## src/rtl/demux8to16_packer_pkg.sv

```systemverilog
// Shared types and defaults for the byte-to-halfword packer.
package demux8to16_packer_pkg;

    localparam int unsigned BYTE_W = 8;

    // 2'b11 is unused and recovers to EMPTY.
    typedef enum logic [1:0] {
        EMPTY = 2'b00,
        HALF  = 2'b01,
        FULL  = 2'b10
    } state_t;

endpackage

```

## src/rtl/demux8to16_packer_if.sv

```systemverilog
// Byte-in / word-out handshake bundle for the packer.
interface demux8to16_packer_if
    import demux8to16_packer_pkg::*;
#(
    parameter int unsigned W = BYTE_W
) ();

    logic [W-1:0] in_data;
    logic         in_valid;
    logic         in_ready;
    logic         clear;
    logic [W-1:0] out_a;
    logic [W-1:0] out_b;
    logic         out_valid;
    logic         out_ready;
    logic         slot;

    // Environment side: produces bytes, consumes words.
    modport master (
        output in_data, in_valid, clear, out_ready,
        input  in_ready, out_a, out_b, out_valid, slot
    );

    // Packer side.
    modport slave (
        input  in_data, in_valid, clear, out_ready,
        output in_ready, out_a, out_b, out_valid, slot
    );

endinterface

```

## src/rtl/demux8to16_packer_reg_en.sv

```systemverilog
// W-bit register with synchronous active-low reset and load enable.
module demux8to16_packer_reg_en #(
    parameter int unsigned W = 8
) (
    input  logic         clk,
    input  logic         rst_n,
    input  logic         en,
    input  logic [W-1:0] d,
    output logic [W-1:0] q
);

    always_ff @(posedge clk) begin
        if (!rst_n) begin
            q <= '0;
        end else if (en) begin
            q <= d;
        end
    end

endmodule

```

## src/rtl/demux8to16_packer.sv

```systemverilog
// Packs alternate bytes of a valid/ready stream into {b,a} words.
module demux8to16_packer
    import demux8to16_packer_pkg::*;
#(
    parameter int unsigned W = BYTE_W
) (
    input  logic                clk,
    input  logic                rst_n,
    demux8to16_packer_if.slave  bus
);

    state_t state_q;
    state_t state_d;
    logic   load_a;
    logic   load_b;
    logic   in_xfer;

    // in_ready follows out_ready in FULL so a word boundary costs no bubble.
    always_comb begin
        bus.in_ready = 1'b0;
        case (state_q)
            EMPTY:   bus.in_ready = 1'b1;
            HALF:    bus.in_ready = 1'b1;
            FULL:    bus.in_ready = bus.out_ready;
            default: bus.in_ready = 1'b0;
        endcase
        if (bus.clear) begin
            bus.in_ready = 1'b0;
        end
    end

    assign in_xfer = bus.in_valid && bus.in_ready;

    always_ff @(posedge clk) begin
        if (!rst_n) begin
            state_q <= EMPTY;
        end else begin
            state_q <= state_d;
        end
    end

    always_comb begin
        state_d = state_q;
        load_a  = 1'b0;
        load_b  = 1'b0;
        case (state_q)
            EMPTY: begin
                if (in_xfer) begin
                    load_a  = 1'b1;
                    state_d = HALF;
                end
            end
            HALF: begin
                if (in_xfer) begin
                    load_b  = 1'b1;
                    state_d = FULL;
                end
            end
            FULL: begin
                if (bus.out_ready) begin
                    if (in_xfer) begin
                        load_a  = 1'b1;
                        state_d = HALF;
                    end else begin
                        state_d = EMPTY;
                    end
                end
            end
            default: state_d = EMPTY;
        endcase
        // clear wins over any handshake; in_ready is already low here.
        if (bus.clear) begin
            load_a  = 1'b0;
            load_b  = 1'b0;
            state_d = EMPTY;
        end
    end

    assign bus.out_valid = (state_q == FULL);
    assign bus.slot      = (state_q == HALF);

    demux8to16_packer_reg_en #(.W(W)) u_reg_a (
        .clk   (clk),
        .rst_n (rst_n),
        .en    (load_a),
        .d     (bus.in_data),
        .q     (bus.out_a)
    );

    demux8to16_packer_reg_en #(.W(W)) u_reg_b (
        .clk   (clk),
        .rst_n (rst_n),
        .en    (load_b),
        .d     (bus.in_data),
        .q     (bus.out_b)
    );

endmodule

```

## src/flat_wrapper.sv

```systemverilog
// flat-port wrapper written by rule: the top's interface ports become plain ports
module demux8to16_packer_flat import demux8to16_packer_pkg::*;
#(
    parameter int unsigned W = BYTE_W
)
  (clk, rst_n, bus_in_data, bus_in_valid, bus_clear, bus_out_ready, bus_in_ready, bus_out_a, bus_out_b, bus_out_valid, bus_slot);
  demux8to16_packer_if #(.W(W)) bus_i ();
  input  logic clk;
  input  logic rst_n;
  input wire logic [$bits(bus_i.in_data)-1:0] bus_in_data;
  input wire logic [$bits(bus_i.in_valid)-1:0] bus_in_valid;
  input wire logic [$bits(bus_i.clear)-1:0] bus_clear;
  input wire logic [$bits(bus_i.out_ready)-1:0] bus_out_ready;
  output wire logic [$bits(bus_i.in_ready)-1:0] bus_in_ready;
  output wire logic [$bits(bus_i.out_a)-1:0] bus_out_a;
  output wire logic [$bits(bus_i.out_b)-1:0] bus_out_b;
  output wire logic [$bits(bus_i.out_valid)-1:0] bus_out_valid;
  output wire logic [$bits(bus_i.slot)-1:0] bus_slot;
  assign bus_i.in_data = bus_in_data;
  assign bus_i.in_valid = bus_in_valid;
  assign bus_i.clear = bus_clear;
  assign bus_i.out_ready = bus_out_ready;
  assign bus_in_ready = bus_i.in_ready;
  assign bus_out_a = bus_i.out_a;
  assign bus_out_b = bus_i.out_b;
  assign bus_out_valid = bus_i.out_valid;
  assign bus_slot = bus_i.slot;
  demux8to16_packer #(.W(W)) u_core (.clk(clk), .rst_n(rst_n), .bus(bus_i));
endmodule
```

## config.mk

```make
export PLATFORM = asap7
export DESIGN_NAME = demux8to16_packer_flat
export DESIGN_NICKNAME = d
export VERILOG_FILES = /design/src/rtl/demux8to16_packer_pkg.sv /design/src/rtl/demux8to16_packer_if.sv /design/src/rtl/demux8to16_packer_reg_en.sv /design/src/rtl/demux8to16_packer.sv /design/src/flat_wrapper.sv
export SDC_FILE = /design/constraint.sdc
export NUM_CORES = 1
export LEC_CHECK = 0
export ABC_AREA = 0
export BUFFER_PORTS_ARGS = -buffer_cell BUFx2_ASAP7_75t_R
export CAP_MARGIN = 20
export CELL_PAD_IN_SITES_DETAIL_PLACEMENT = 0
export CELL_PAD_IN_SITES_GLOBAL_PLACEMENT = 1
export CORE_ASPECT_RATIO = 0.7
export CORE_MARGIN = 1
export CORE_UTILIZATION = 40
export CORNER = BC
export DETAILED_ROUTE_END_ITERATION = 7
export GPL_ROUTABILITY_DRIVEN = 0
export GPL_TIMING_DRIVEN = 0
export PLACE_DENSITY_LB_ADDON = 0.1
export SLEW_MARGIN = 25
export SYNTH_ARGS = -nofsm -noshare
export SYNTH_HDL_FRONTEND = slang
export SYNTH_SLANG_ARGS = --single-unit
```

## constraint.sdc

```tcl
# times in ps, capacitances in fF
create_clock -name clk -period 330 [get_ports clk]
set_input_delay 66 -clock clk [delete_from_list [all_inputs] [get_ports clk]]
set_output_delay 66 -clock clk [all_outputs]
set_load 0.5 [all_outputs]
```

# Yosys cells after proc, flatten, opt, wreduce, memory -nomap -nowiden
# Cells that the tools add are included.
[totals] rom_bits=0 out_inout_bits=19 memories=0 input_bits=13 ramBits=0 ff_bits=18 wordCells=27 latch_bits=0
[classes] mul=0 order_cmp=0 n_div=0 bitwise=1 n_shift=0 add_sub_neg=0 n_reduce_logical=5 mux=13 n_eq_ne=5
[ops] op="$mux 1" count=7
[ops] op="$mux 2" count=3
[ops] op="$pmux 2 s3" count=1
[ops] op="$ne 2x1->1 const B" count=2
[ops] op="$pmux 1 s2" count=2
[ops] op="$reduce_or 2->1" count=2
[ops] op="$reduce_and 3->1" count=1
[ops] op="$eq 2x1->1 const B" count=1
[ops] op="$eq 2x2->1 const B" count=1
[ops] op="$logic_not 2->1" count=1
[ops] op="$ne 2x2->1 const B" count=1
[ops] op="$logic_and 1x1->1" count=1
[ops] op="$not 1->1" count=1

# Longest topological paths before layout
# Gate-level depths: netlist (run 1).
[logic_depth] ltp_word=9 ltp_mapped=4 ltp_nobuf=3

# Modules after synthesis
# A second synthesis (run 1) with hierarchy kept.
[hier_totals] cells_unflattened=100 area_unflattened_um2=12.349
[by_module_without_submodules] mod="demux8to16_packer_reg_en" cells_each=41 seq_area_each_um2=2.333 n_inst=2 area_each_um2=5.161
[by_module_without_submodules] mod="demux8to16_packer" cells_each=18 seq_area_each_um2=0.583 n_inst=1 area_each_um2=2.027

# Least setup slack after synthesis (run 1)
# No wires, ideal clock.
[synth_timing] kind="input port to output port" start="in bus_out_ready" end="out bus_in_ready" cell_stages=2 slack_ps=172.2 arrival_time_ps=91.8 required_time_ps=264.0 path_buffers=0 cell_sequence="AO21x1 AND2x2"
[synth_via] elab_chain_len=2
[synth_lines] element="from (decl)" line="flat_wrapper.sv:13" rtl="input wire logic [$bits(bus_i.out_ready)-1:0] bus_out_ready;"
[synth_lines] element="$pmux 1 s2" line="demux8to16_packer.sv:21" rtl="case (state_q)"
[synth_lines] element="$mux 1" line="demux8to16_packer.sv:27" rtl="if (bus.clear) begin"
[synth_lines] element="to (decl)" line="flat_wrapper.sv:14" rtl="output wire logic [$bits(bus_i.in_ready)-1:0] bus_in_ready;"
# No other way between the ends.

# Worst setup path after layout (run 1)
[layout_timing] start="reg u_core.state_q[1]" end="out bus_out_valid"
[layout_via] elab_chain_len=1
[layout_lines] element="from (decl)" line="demux8to16_packer.sv:12" rtl="state_t state_q;"
[layout_lines] element="from (signal assigned)" line="demux8to16_packer.sv:38" rtl="state_q <= state_d;"
[layout_lines] element="$eq 2x2->1" line="demux8to16_packer.sv:79" rtl="assign bus.out_valid = (state_q == FULL);"
[layout_lines] element="to (decl)" line="flat_wrapper.sv:17" rtl="output wire logic [$bits(bus_i.out_valid)-1:0] bus_out_valid;"
# No other way between the ends.

==> flow_metrics.tcl, run 1 <==
set metrics [dict create \
    power_density_mw_per_mm2 10490 \
    final_layout_size_suffix_gt1_share_pct 52.42 \
    avgSynthCellArea_um2 0.1312 \
    crit_chain "INVx2 -> AND2x2 -> BUFx2" \
    first_global_vias 970 \
    ys_seq_area_share_pct 44.44 \
    critPathSlowestCell "DFFHQNx1" \
    die_w_um 8.494 \
    worstMarginPinSlew_ps 42.49 \
    wl_um 252 \
    cts_hold_buf 0 \
    use_m4_pct 4.277 \
    fp-row-count 16 \
    cts_setup_buffers 0 \
    grt_pass1_wl_um 397 \
    area_delta_synth_final_pct 29.26 \
    m2_usage_pct 12.73 \
    syn_inst 90 \
    arrival_ps 143 \
    io_pins 32 \
    grtUsagem3_pct 9.774 \
    p_sw_uw 40.02 \
    path_clk_slew_ps 23 \
    worstPathRequired_ps 264 \
    die_area_um2 55.60 \
    post-route-util_pct 54.99 \
    switching_share_pct 25.00 \
    post-route-drc-count 0 \
    final.min_clock_period_ps 209.0 \
    synth_warnings 1 \
    slowest_delay_ps 56 \
    start_util_pct 42.54 \
    max_slew_margin_pct 86.72 \
    syn_nets 103 \
    synth_seq_cells 18 \
    postRouteAntennaNets 0 \
    cts.sink_count 18 \
    power_frac_comb_pct 16.4 \
    p_seq_share_pct 55.0 \
    hold_class "flip-flop to flip-flop" \
    p_leak_uw 0.009343 \
    numCtsBuffers 3 \
    power_frac_clock_pct 28.7 \
    setup_viol 0 \
    cts_resized 0 \
    drtIter0Drc 10 \
    synth.cell_area_um2 11.81 \
    rsz0062_at_grt "false" \
    grt_use_total_pct 5.825 \
    drv_slew 0 \
    power.internal_uw 120.0 \
    run_status "completed" \
    grt_busiest_layer "M2" \
    path_max_fanout 10 \
    grt_max_degree 11 \
    hold_viol 0 \
    clkLatencyLatePin_ps 33 \
    drv_cap 0 \
    die_h_um 6.546 \
    routedWlPerCell_um 1.615 \
    firstDrtPassIters 3 \
    port_buffers 30 \
    cts_htree_levels 1 \
    cp-end-kind "primary output" \
    setup_tns_ps 0 \
    antennaDiodeCount 0 \
    peakVddDrop_mv 1.770 \
    grt_overflow 0 \
    post-route-period-util_pct 63.32 \
    coreArea_um2 27.76 \
    cts_buffer_depth 2 \
    yosys.cell_types.count 18 \
    vias 970 \
    nNetsFinal 138 \
    cts_tree "built" \
    vias_per_cell 6.218 \
    fmax_mhz 4786 \
    skew_ps 2.260 \
    crit_type "flip-flop to primary output" \
    place_hpwl_um 195 \
    start_kind "flip-flop" \
    clk_root_buffer_cell "BUFx2" \
]
-- kinds of logic after synthesis --
| group | Yosys count | share of synthesized area, % |
|---|---|---|
| simple gates | 27 | 24.44 |
| buf+inv | 26 | 12.22 |
| compound gates | 18 | 17.53 |
| flops | 18 | 44.44 |
| xor+xnor | 1 | 1.358 |
-- final timing paths --
check	cells past startpoint	slack [ps]	endpoint	start
worst min register to register	3	49	u_core.u_reg_a.q[2]	u_core.u_reg_a.q[2]
worst max register to register	3	182	u_core.u_reg_a.q[7]	u_core.state_q[1]
worst min-delay path	3	49	u_core.u_reg_a.q[2]	u_core.u_reg_a.q[2]
worst max-delay path	3	121	bus_out_valid	u_core.state_q[1]
-- critical path: cells and delay by family (launching register included) --
family	cells	cell delay (ps)
flip-flops	1	56
buffers and inverters	2	32
AND/OR/NAND/NOR	1	20
-- synthesized netlist by cell type (all sizes together) --
cell type | count | area share (%)
OAI21 | 1 | 0.99
NOR2 | 1 | 0.74
XNOR2 | 1 | 1.4
OR2 | 1 | 0.74
AND3 | 2 | 1.5
AND4 | 2 | 2.0
INV | 21 | 8.4
NAND2 | 2 | 1.5
OA211 | 16 | 16
AND2 | 3 | 2.2
AO21 | 1 | 0.74
DFFHQN | 18 | 44
OR5 | 16 | 16
BUF | 5 | 3.8
-- per-layer routing --
| layer | routed length, µm | vias up |
|---|---|---|
| M5 | 13 | 0 |
| M4 | 33 | 18 |
| M1 | - | 399 |
| M6 | 0 | 0 |
| M7 | 0 | - |
| M2 | 101 | 481 |
| M3 | 103 | 72 |
-- state kept, by name, summed over array words and instances, names as in the netlist --
signal,count
u_core.state_q,2
u_core.u_reg_a.q,8
u_core.u_reg_b.q,8
-- power by group through the flow --
stage	combinational, µW	clock, µW	sequential [µW]
after floorplan	15.9	0	91.1
after global routing	27.6	48.9	88.2
after detailed placement	26.2	0	91.3
final	26.2	45.9	88.0
after CTS	26.3	46.7	88.0
after global placement	26.2	0	91.2
-- placed cells by master (no fill, tap or decap) --
cell type / count
OAI21x1: 1
OA211x2: 16
AND4x2: 2
INVx4: 1
INVx1: 18
BUFx2: 36
BUFx4f: 1
NAND2x1: 2
AND3x1: 2
OR5x1: 16
BUFx6f: 1
NOR2x1: 1
XNOR2x2: 1
BUFx3: 1
OR2x2: 1
AND2x2: 3
INVx2: 2
AO21x1: 1
DFFHQNx1: 18
-- through the flow --
step | instance area, µm² | worst slack [ps] | hold WS, ps | total power [µW] | instances
floorplan | 11.81 | 172.2 | 46.78 | 107.0 | 90
global placement | 14.93 | 135.4 | 48.01 | 117.4 | 152
detailed placement | 14.93 | 135.5 | 48.47 | 117.5 | 152
CTS | 15.27 | 121.5 | 49.73 | 161.0 | 156
global route | 15.27 | 117.0 | 51.15 | 164.6 | 156
finish | 15.27 | 121.0 | 49.22 | 160.1 | 156
-- cell type report --
cell class              instances  area [µm²]
well taps                      32      0.9331
plain buffers                   5      0.4520
flip-flops and latches         18       5.249
multi-input cells              46       5.118
clock buffers                   4      0.3353
repair buffers                 30       2.187
inverters                      21      0.9914
fillers                       159       12.50
Note: power is estimated with default switching activity, not from simulation.
==> run 2: changes to the inputs <==
Settings changed: CORE_UTILIZATION 40 to 38.
Clock period 330 ps to 207 ps, I/O delays scaled along.
==> flow_metrics.tcl, run 2 (synthesis results as in run 1) <==
set metrics [dict create \
    max_slew_margin_pct 86.94 \
    firstDrtPassIters 3 \
    hold_viol 0 \
    vias 994 \
    coreArea_um2 28.46 \
    path_max_fanout 10 \
    place_inst 152 \
    start_kind "flip-flop" \
    rsz0062_at_grt "false" \
    p_leak_uw 0.009256 \
    grt_max_degree 11 \
    antennaDiodeCount 0 \
    layout_commonest_cell "BUFx2" \
    path_clk_slew_ps 23 \
    start_util_pct 41.50 \
    wl_m4_um 24 \
    drv_slew 0 \
    die_w_um 8.663 \
    post-route-period-util_pct 89.11 \
    drtIter0Drc 47 \
    post-route-util_pct 53.23 \
    area_delta_synth_final_pct 28.27 \
    io_pins 32 \
    postRouteAntennaNets 0 \
    grt_overflow 0 \
    run_status "completed" \
    port_buffers 30 \
    setup_viol 0 \
    first_global_vias 957 \
    fmax_mhz 5421 \
    arrival_ps 143 \
    wl_m3_um 111 \
    worstMarginPinSlew_ps 41.80 \
    wl_um 263 \
    cts.sink_count 18 \
    vias_per_cell 6.413 \
    hold_class "input pin to flip-flop" \
    cts_tree "built" \
    numCtsBuffers 3 \
    skew_ps 2.796 \
    peakVddDrop_mv 2.751 \
    n_fill_cell 166 \
    cp-end-kind "primary output" \
    cts_buffer_depth 2 \
    place_hpwl_um 202.6 \
    routedWlPerCell_um 1.697 \
    worstPathRequired_ps 166 \
    cts_hold_buf 0 \
    multiInputGateArea_um2 5.118 \
    final.min_clock_period_ps 184.5 \
    crit_type "flip-flop to primary output" \
    final_area_um2 15.15 \
    grt_use_total_pct 6.006 \
    drv_cap 0 \
    cts_resized 0 \
    final_layout_size_suffix_gt1_share_pct 52.03 \
    place_area_um2 14.93 \
    m2_length_um 109 \
    setup_tns_ps 0 \
    power_density_mw_per_mm2 16010 \
    cts_htree_levels 1 \
    cts_setup_buffers 0 \
    fp-row-count 16 \
    top_regs "u_core.u_reg_a.q: 8 flops, u_core.u_reg_b.q: 8 flops, u_core.state_q: 2 flops" \
    final_cell_mix "BUFx2 (36), INVx1 (18), DFFHQNx1 (18), OR5x1 (16), OA211x2 (16)" \
    die_area_um2 57.73 \
    clkLatencyLatePin_ps 33 \
    die_h_um 6.664 \
    grt_pass1_wl_um 432 \
    r2r_slack_ps 60 \
    clk_root_buffer_cell "BUFx2" \
    post-route-drc-count 0 \
    nNetsFinal 138 \
    regArea_um2 5.249 \
    stdcell_count 155 \
]
-- run 2: cell types whose count changed in the layout (fill, tap and decap cells not counted), sizes merged --
cell,previous run,this run
BUF,39,38
-- run 2: through the flow --
stage | power [µW] | hold WS, ps | setup slack [ps]
after global placement | 187.3 | 47.98 | 54.09
after detailed placement | 187.6 | 48.18 | 53.09
after floorplan | 170.6 | 46.78 | 65.26
final | 242.5 | 38.40 | 22.54
after global routing | 249.5 | 38.02 | 16.83
after CTS | 243.4 | 37.34 | 23.52
-- run 2: critical path, stage by stage, from the launching register on --
cell,delay (ps)
DFFHQNx1,55
INVx2,20
AND2x2,21
BUFx2,12
-- run 2: final timing paths --
| path | depth (start not counted) | endpoint | startpoint |
|---|---|---|---|
| worst min register to register | 3 | u_core.u_reg_a.q[2] | u_core.u_reg_a.q[2] |
| worst max-delay path | 3 | bus_out_valid | u_core.state_q[1] |
| worst min-delay path | 4 | u_core.u_reg_a.q[2] | bus_in_data[2] |
| worst max register to register | 3 | u_core.u_reg_a.q[4] | u_core.state_q[1] |
-- run 2: area by class of cell --
class	count	area share, %
flip-flops and latches	18	34.65
multi-input cells	46	33.78
repair buffers	30	14.44
inverters	21	6.545
well taps	32	6.160
plain buffers	5	2.984
clock buffers	3	1.444
-- run 2: metal layers --
| layer | global-route usage (%) | up-vias | part of all wire [%] |
|---|---|---|---|
| M1 | - | 398 | - |
| M2 | 13.41 | 517 | 41 |
| M3 | 10.36 | 55 | 42 |
| M4 | 3.639 | 24 | 9.1 |
| M5 | 2.146 | 0 | 6.5 |
| M6 | 0 | 0 | 0 |
| M7 | 0 | - | 0 |
-- run 2: power breakdown --
part           internal [µW]  total [µW]  switching, µW  leakage (µW)
clock                   19.9        60.2           40.3      0.000130
sequential               138         140           2.29       0.00294
combinational           22.1        42.0           19.8       0.00618
total                    180         242           62.4       0.00926
==> run 3: changes to the inputs <==
Settings changed: CELL_PAD_IN_SITES_DETAIL_PLACEMENT 0 to 1, CELL_PAD_IN_SITES_GLOBAL_PLACEMENT 1 to 2, CORE_UTILIZATION 38 to 33.
Clock period 207 ps to 230 ps, I/O delays scaled along.
==> flow_metrics.tcl, run 3 (synthesis results as in run 1) <==
set metrics [dict create \
    skew_ps 2.060 \
    cts_htree_levels 1 \
    critPathSlowestCell "DFFHQNx1" \
    layout_commonest_cell "BUFx2" \
    post-route-util_pct 44.74 \
    firstDrtPassIters 3 \
    reg2reg_from "u_core.state_q[1]" \
    nNetsFinal 138 \
    grt_overflow 0 \
    grt_max_degree 11 \
    die_area_um2 64.10 \
    io_pins 32 \
    die_w_um 9.150 \
    die_h_um 7.005 \
    cpLargestDelayFamily "flip-flops" \
    worst_slack_ps 42.21 \
    coreArea_um2 34.38 \
    routedWlPerCell_um 1.763 \
    rsz0062_at_grt "false" \
    setup_viol 0 \
    area_delta_synth_final_pct 30.24 \
    start_kind "flip-flop" \
    first_global_vias 977 \
    wl_m4_um 24 \
    clk_root_buffer_cell "BUFx2" \
    hold_class "input pin to flip-flop" \
    hold_viol 0 \
    drtIter0Drc 28 \
    post-route-drc-count 0 \
    grt_pass1_wl_um 461 \
    wl_um 282 \
    cts.sink_count 18 \
    post-route-period-util_pct 81.65 \
    hp-start "bus_in_data[2]" \
    port_buffers 30 \
    worst_r2r_endpoint "u_core.u_reg_a.q[7]" \
    cts_setup_buffers 0 \
    grt_use_total_pct 5.664 \
    run_status "completed" \
    slowest_delay_ps 55 \
    peakVddDrop_mv 3.298 \
    top_regs "u_core.u_reg_a.q: 8 flops, u_core.u_reg_b.q: 8 flops, u_core.state_q: 2 flops" \
    clkLatencyLatePin_ps 33 \
    final_area_um2 15.38 \
    power_density_mw_per_mm2 14990 \
    fp-row-count 18 \
    arrival_ps 142 \
    final.min_clock_period_ps 187.8 \
    r2r_slack_ps 84 \
    cts_hold_buf 0 \
    start_util_pct 34.35 \
    vias_per_cell 6.450 \
    max_slew_margin_pct 87.12 \
    dp_slack_ps 71.21 \
    critPathBufInv 2 \
    place_hpwl_um 223.3 \
    p_leak_uw 0.009343 \
    fmax_mhz 5325 \
    min_path_cells 4 \
    antennaDiodeCount 0 \
    numCtsBuffers 3 \
    crit_type "flip-flop to primary output" \
    postRouteAntennaNets 0 \
    dr.max_layer_used "M5" \
    wl_m3_um 120 \
    cp-end-kind "primary output" \
    cts_tree "built" \
    path_clk_slew_ps 23 \
    path_max_fanout 10 \
    final_layout_size_suffix_gt1_share_pct 52.42 \
    cts_buffer_depth 2 \
    worstPathRequired_ps 184 \
    drv_slew 0 \
    drv_cap 0 \
    m2_length_um 123 \
    vias 1032 \
    worstMarginPinSlew_ps 41.20 \
    crit_chain "INVx2 -> AND2x2 -> BUFx2" \
    place_area_um2 15.05 \
    r2r_cells 3 \
    final_cell_mix "BUFx2 (36), INVx1 (18), DFFHQNx1 (18), OR5x1 (16), OA211x2 (16)" \
    setup_tns_ps 0 \
    cts_resized 0 \
    n_fill_cell 242 \
    min_to "u_core.u_reg_a.q[2]" \
]
==> run 3: cell types whose count changed in the layout (fill, tap and decap cells not counted), sizes merged <==
| cell | previous run | this run |
|---|---|---|
| BUF | 38 | 39 |
==> run 3: worst max path at each step <==
stage,cells past startpoint,from,endpoint,slack (ps)
floorplan,3,u_core.state_q[1],u_core.u_reg_a.q[0],88
CTS,3,u_core.state_q[1],bus_out_valid,42
detailed placement,5,bus_in_valid,u_core.u_reg_b.q[6],71
finish,3,u_core.state_q[1],bus_out_valid,42
global route,3,u_core.state_q[1],bus_out_valid,37
global placement,5,bus_in_valid,u_core.u_reg_b.q[6],71
==> run 3: final cells by class <==
cell class / count / area [µm²] / share of cell area, %
clock buffer: 4 / 0.3353 / 2.180
sequential: 18 / 5.249 / 34.12
buffer: 5 / 0.4520 / 2.938
multi-input combinational: 46 / 5.118 / 33.27
timing repair buffer: 30 / 2.187 / 14.22
tap: 36 / 1.050 / 6.825
inverter: 21 / 0.9914 / 6.445
==> run 3: metal layers <==
metal | up-vias | track usage [%]
M1 | 399 | -
M2 | 547 | 12.96
M3 | 66 | 10.01
M4 | 20 | 2.991
M5 | 0 | 1.837
M6 | 0 | 0
M7 | - | 0
==> run 3: through the flow <==
stage / hold WS [ps] / total power, µW / std cells
after detailed placement: 50.24 / 169.3 / 156
final: 42.12 / 230.5 / 160
after global placement: 47.91 / 168.8 / 156
after global routing: 42.92 / 236.3 / 160
after floorplan: 46.78 / 153.6 / 90
after CTS: 42.57 / 232.3 / 160
==> run 3: power by group <==
| group | internal (µW) | total [µW] | leakage, µW | switching (µW) |
|---|---|---|---|---|
| sequential | 124 | 126 | 0.00294 | 2.07 |
| combinational | 19.9 | 38.1 | 0.00618 | 18.2 |
| clock | 28.2 | 66.2 | 0.000217 | 38.0 |
| total | 172 | 231 | 0.00934 | 58.3 |
==> run 3: worst register-to-register path, delay by kind of cell, from the launching register on <==
kind	cells	stage delay, ps
AOI/OAI and AO/OA	1	26
DFF	1	55
and+or+nand+nor	2	66
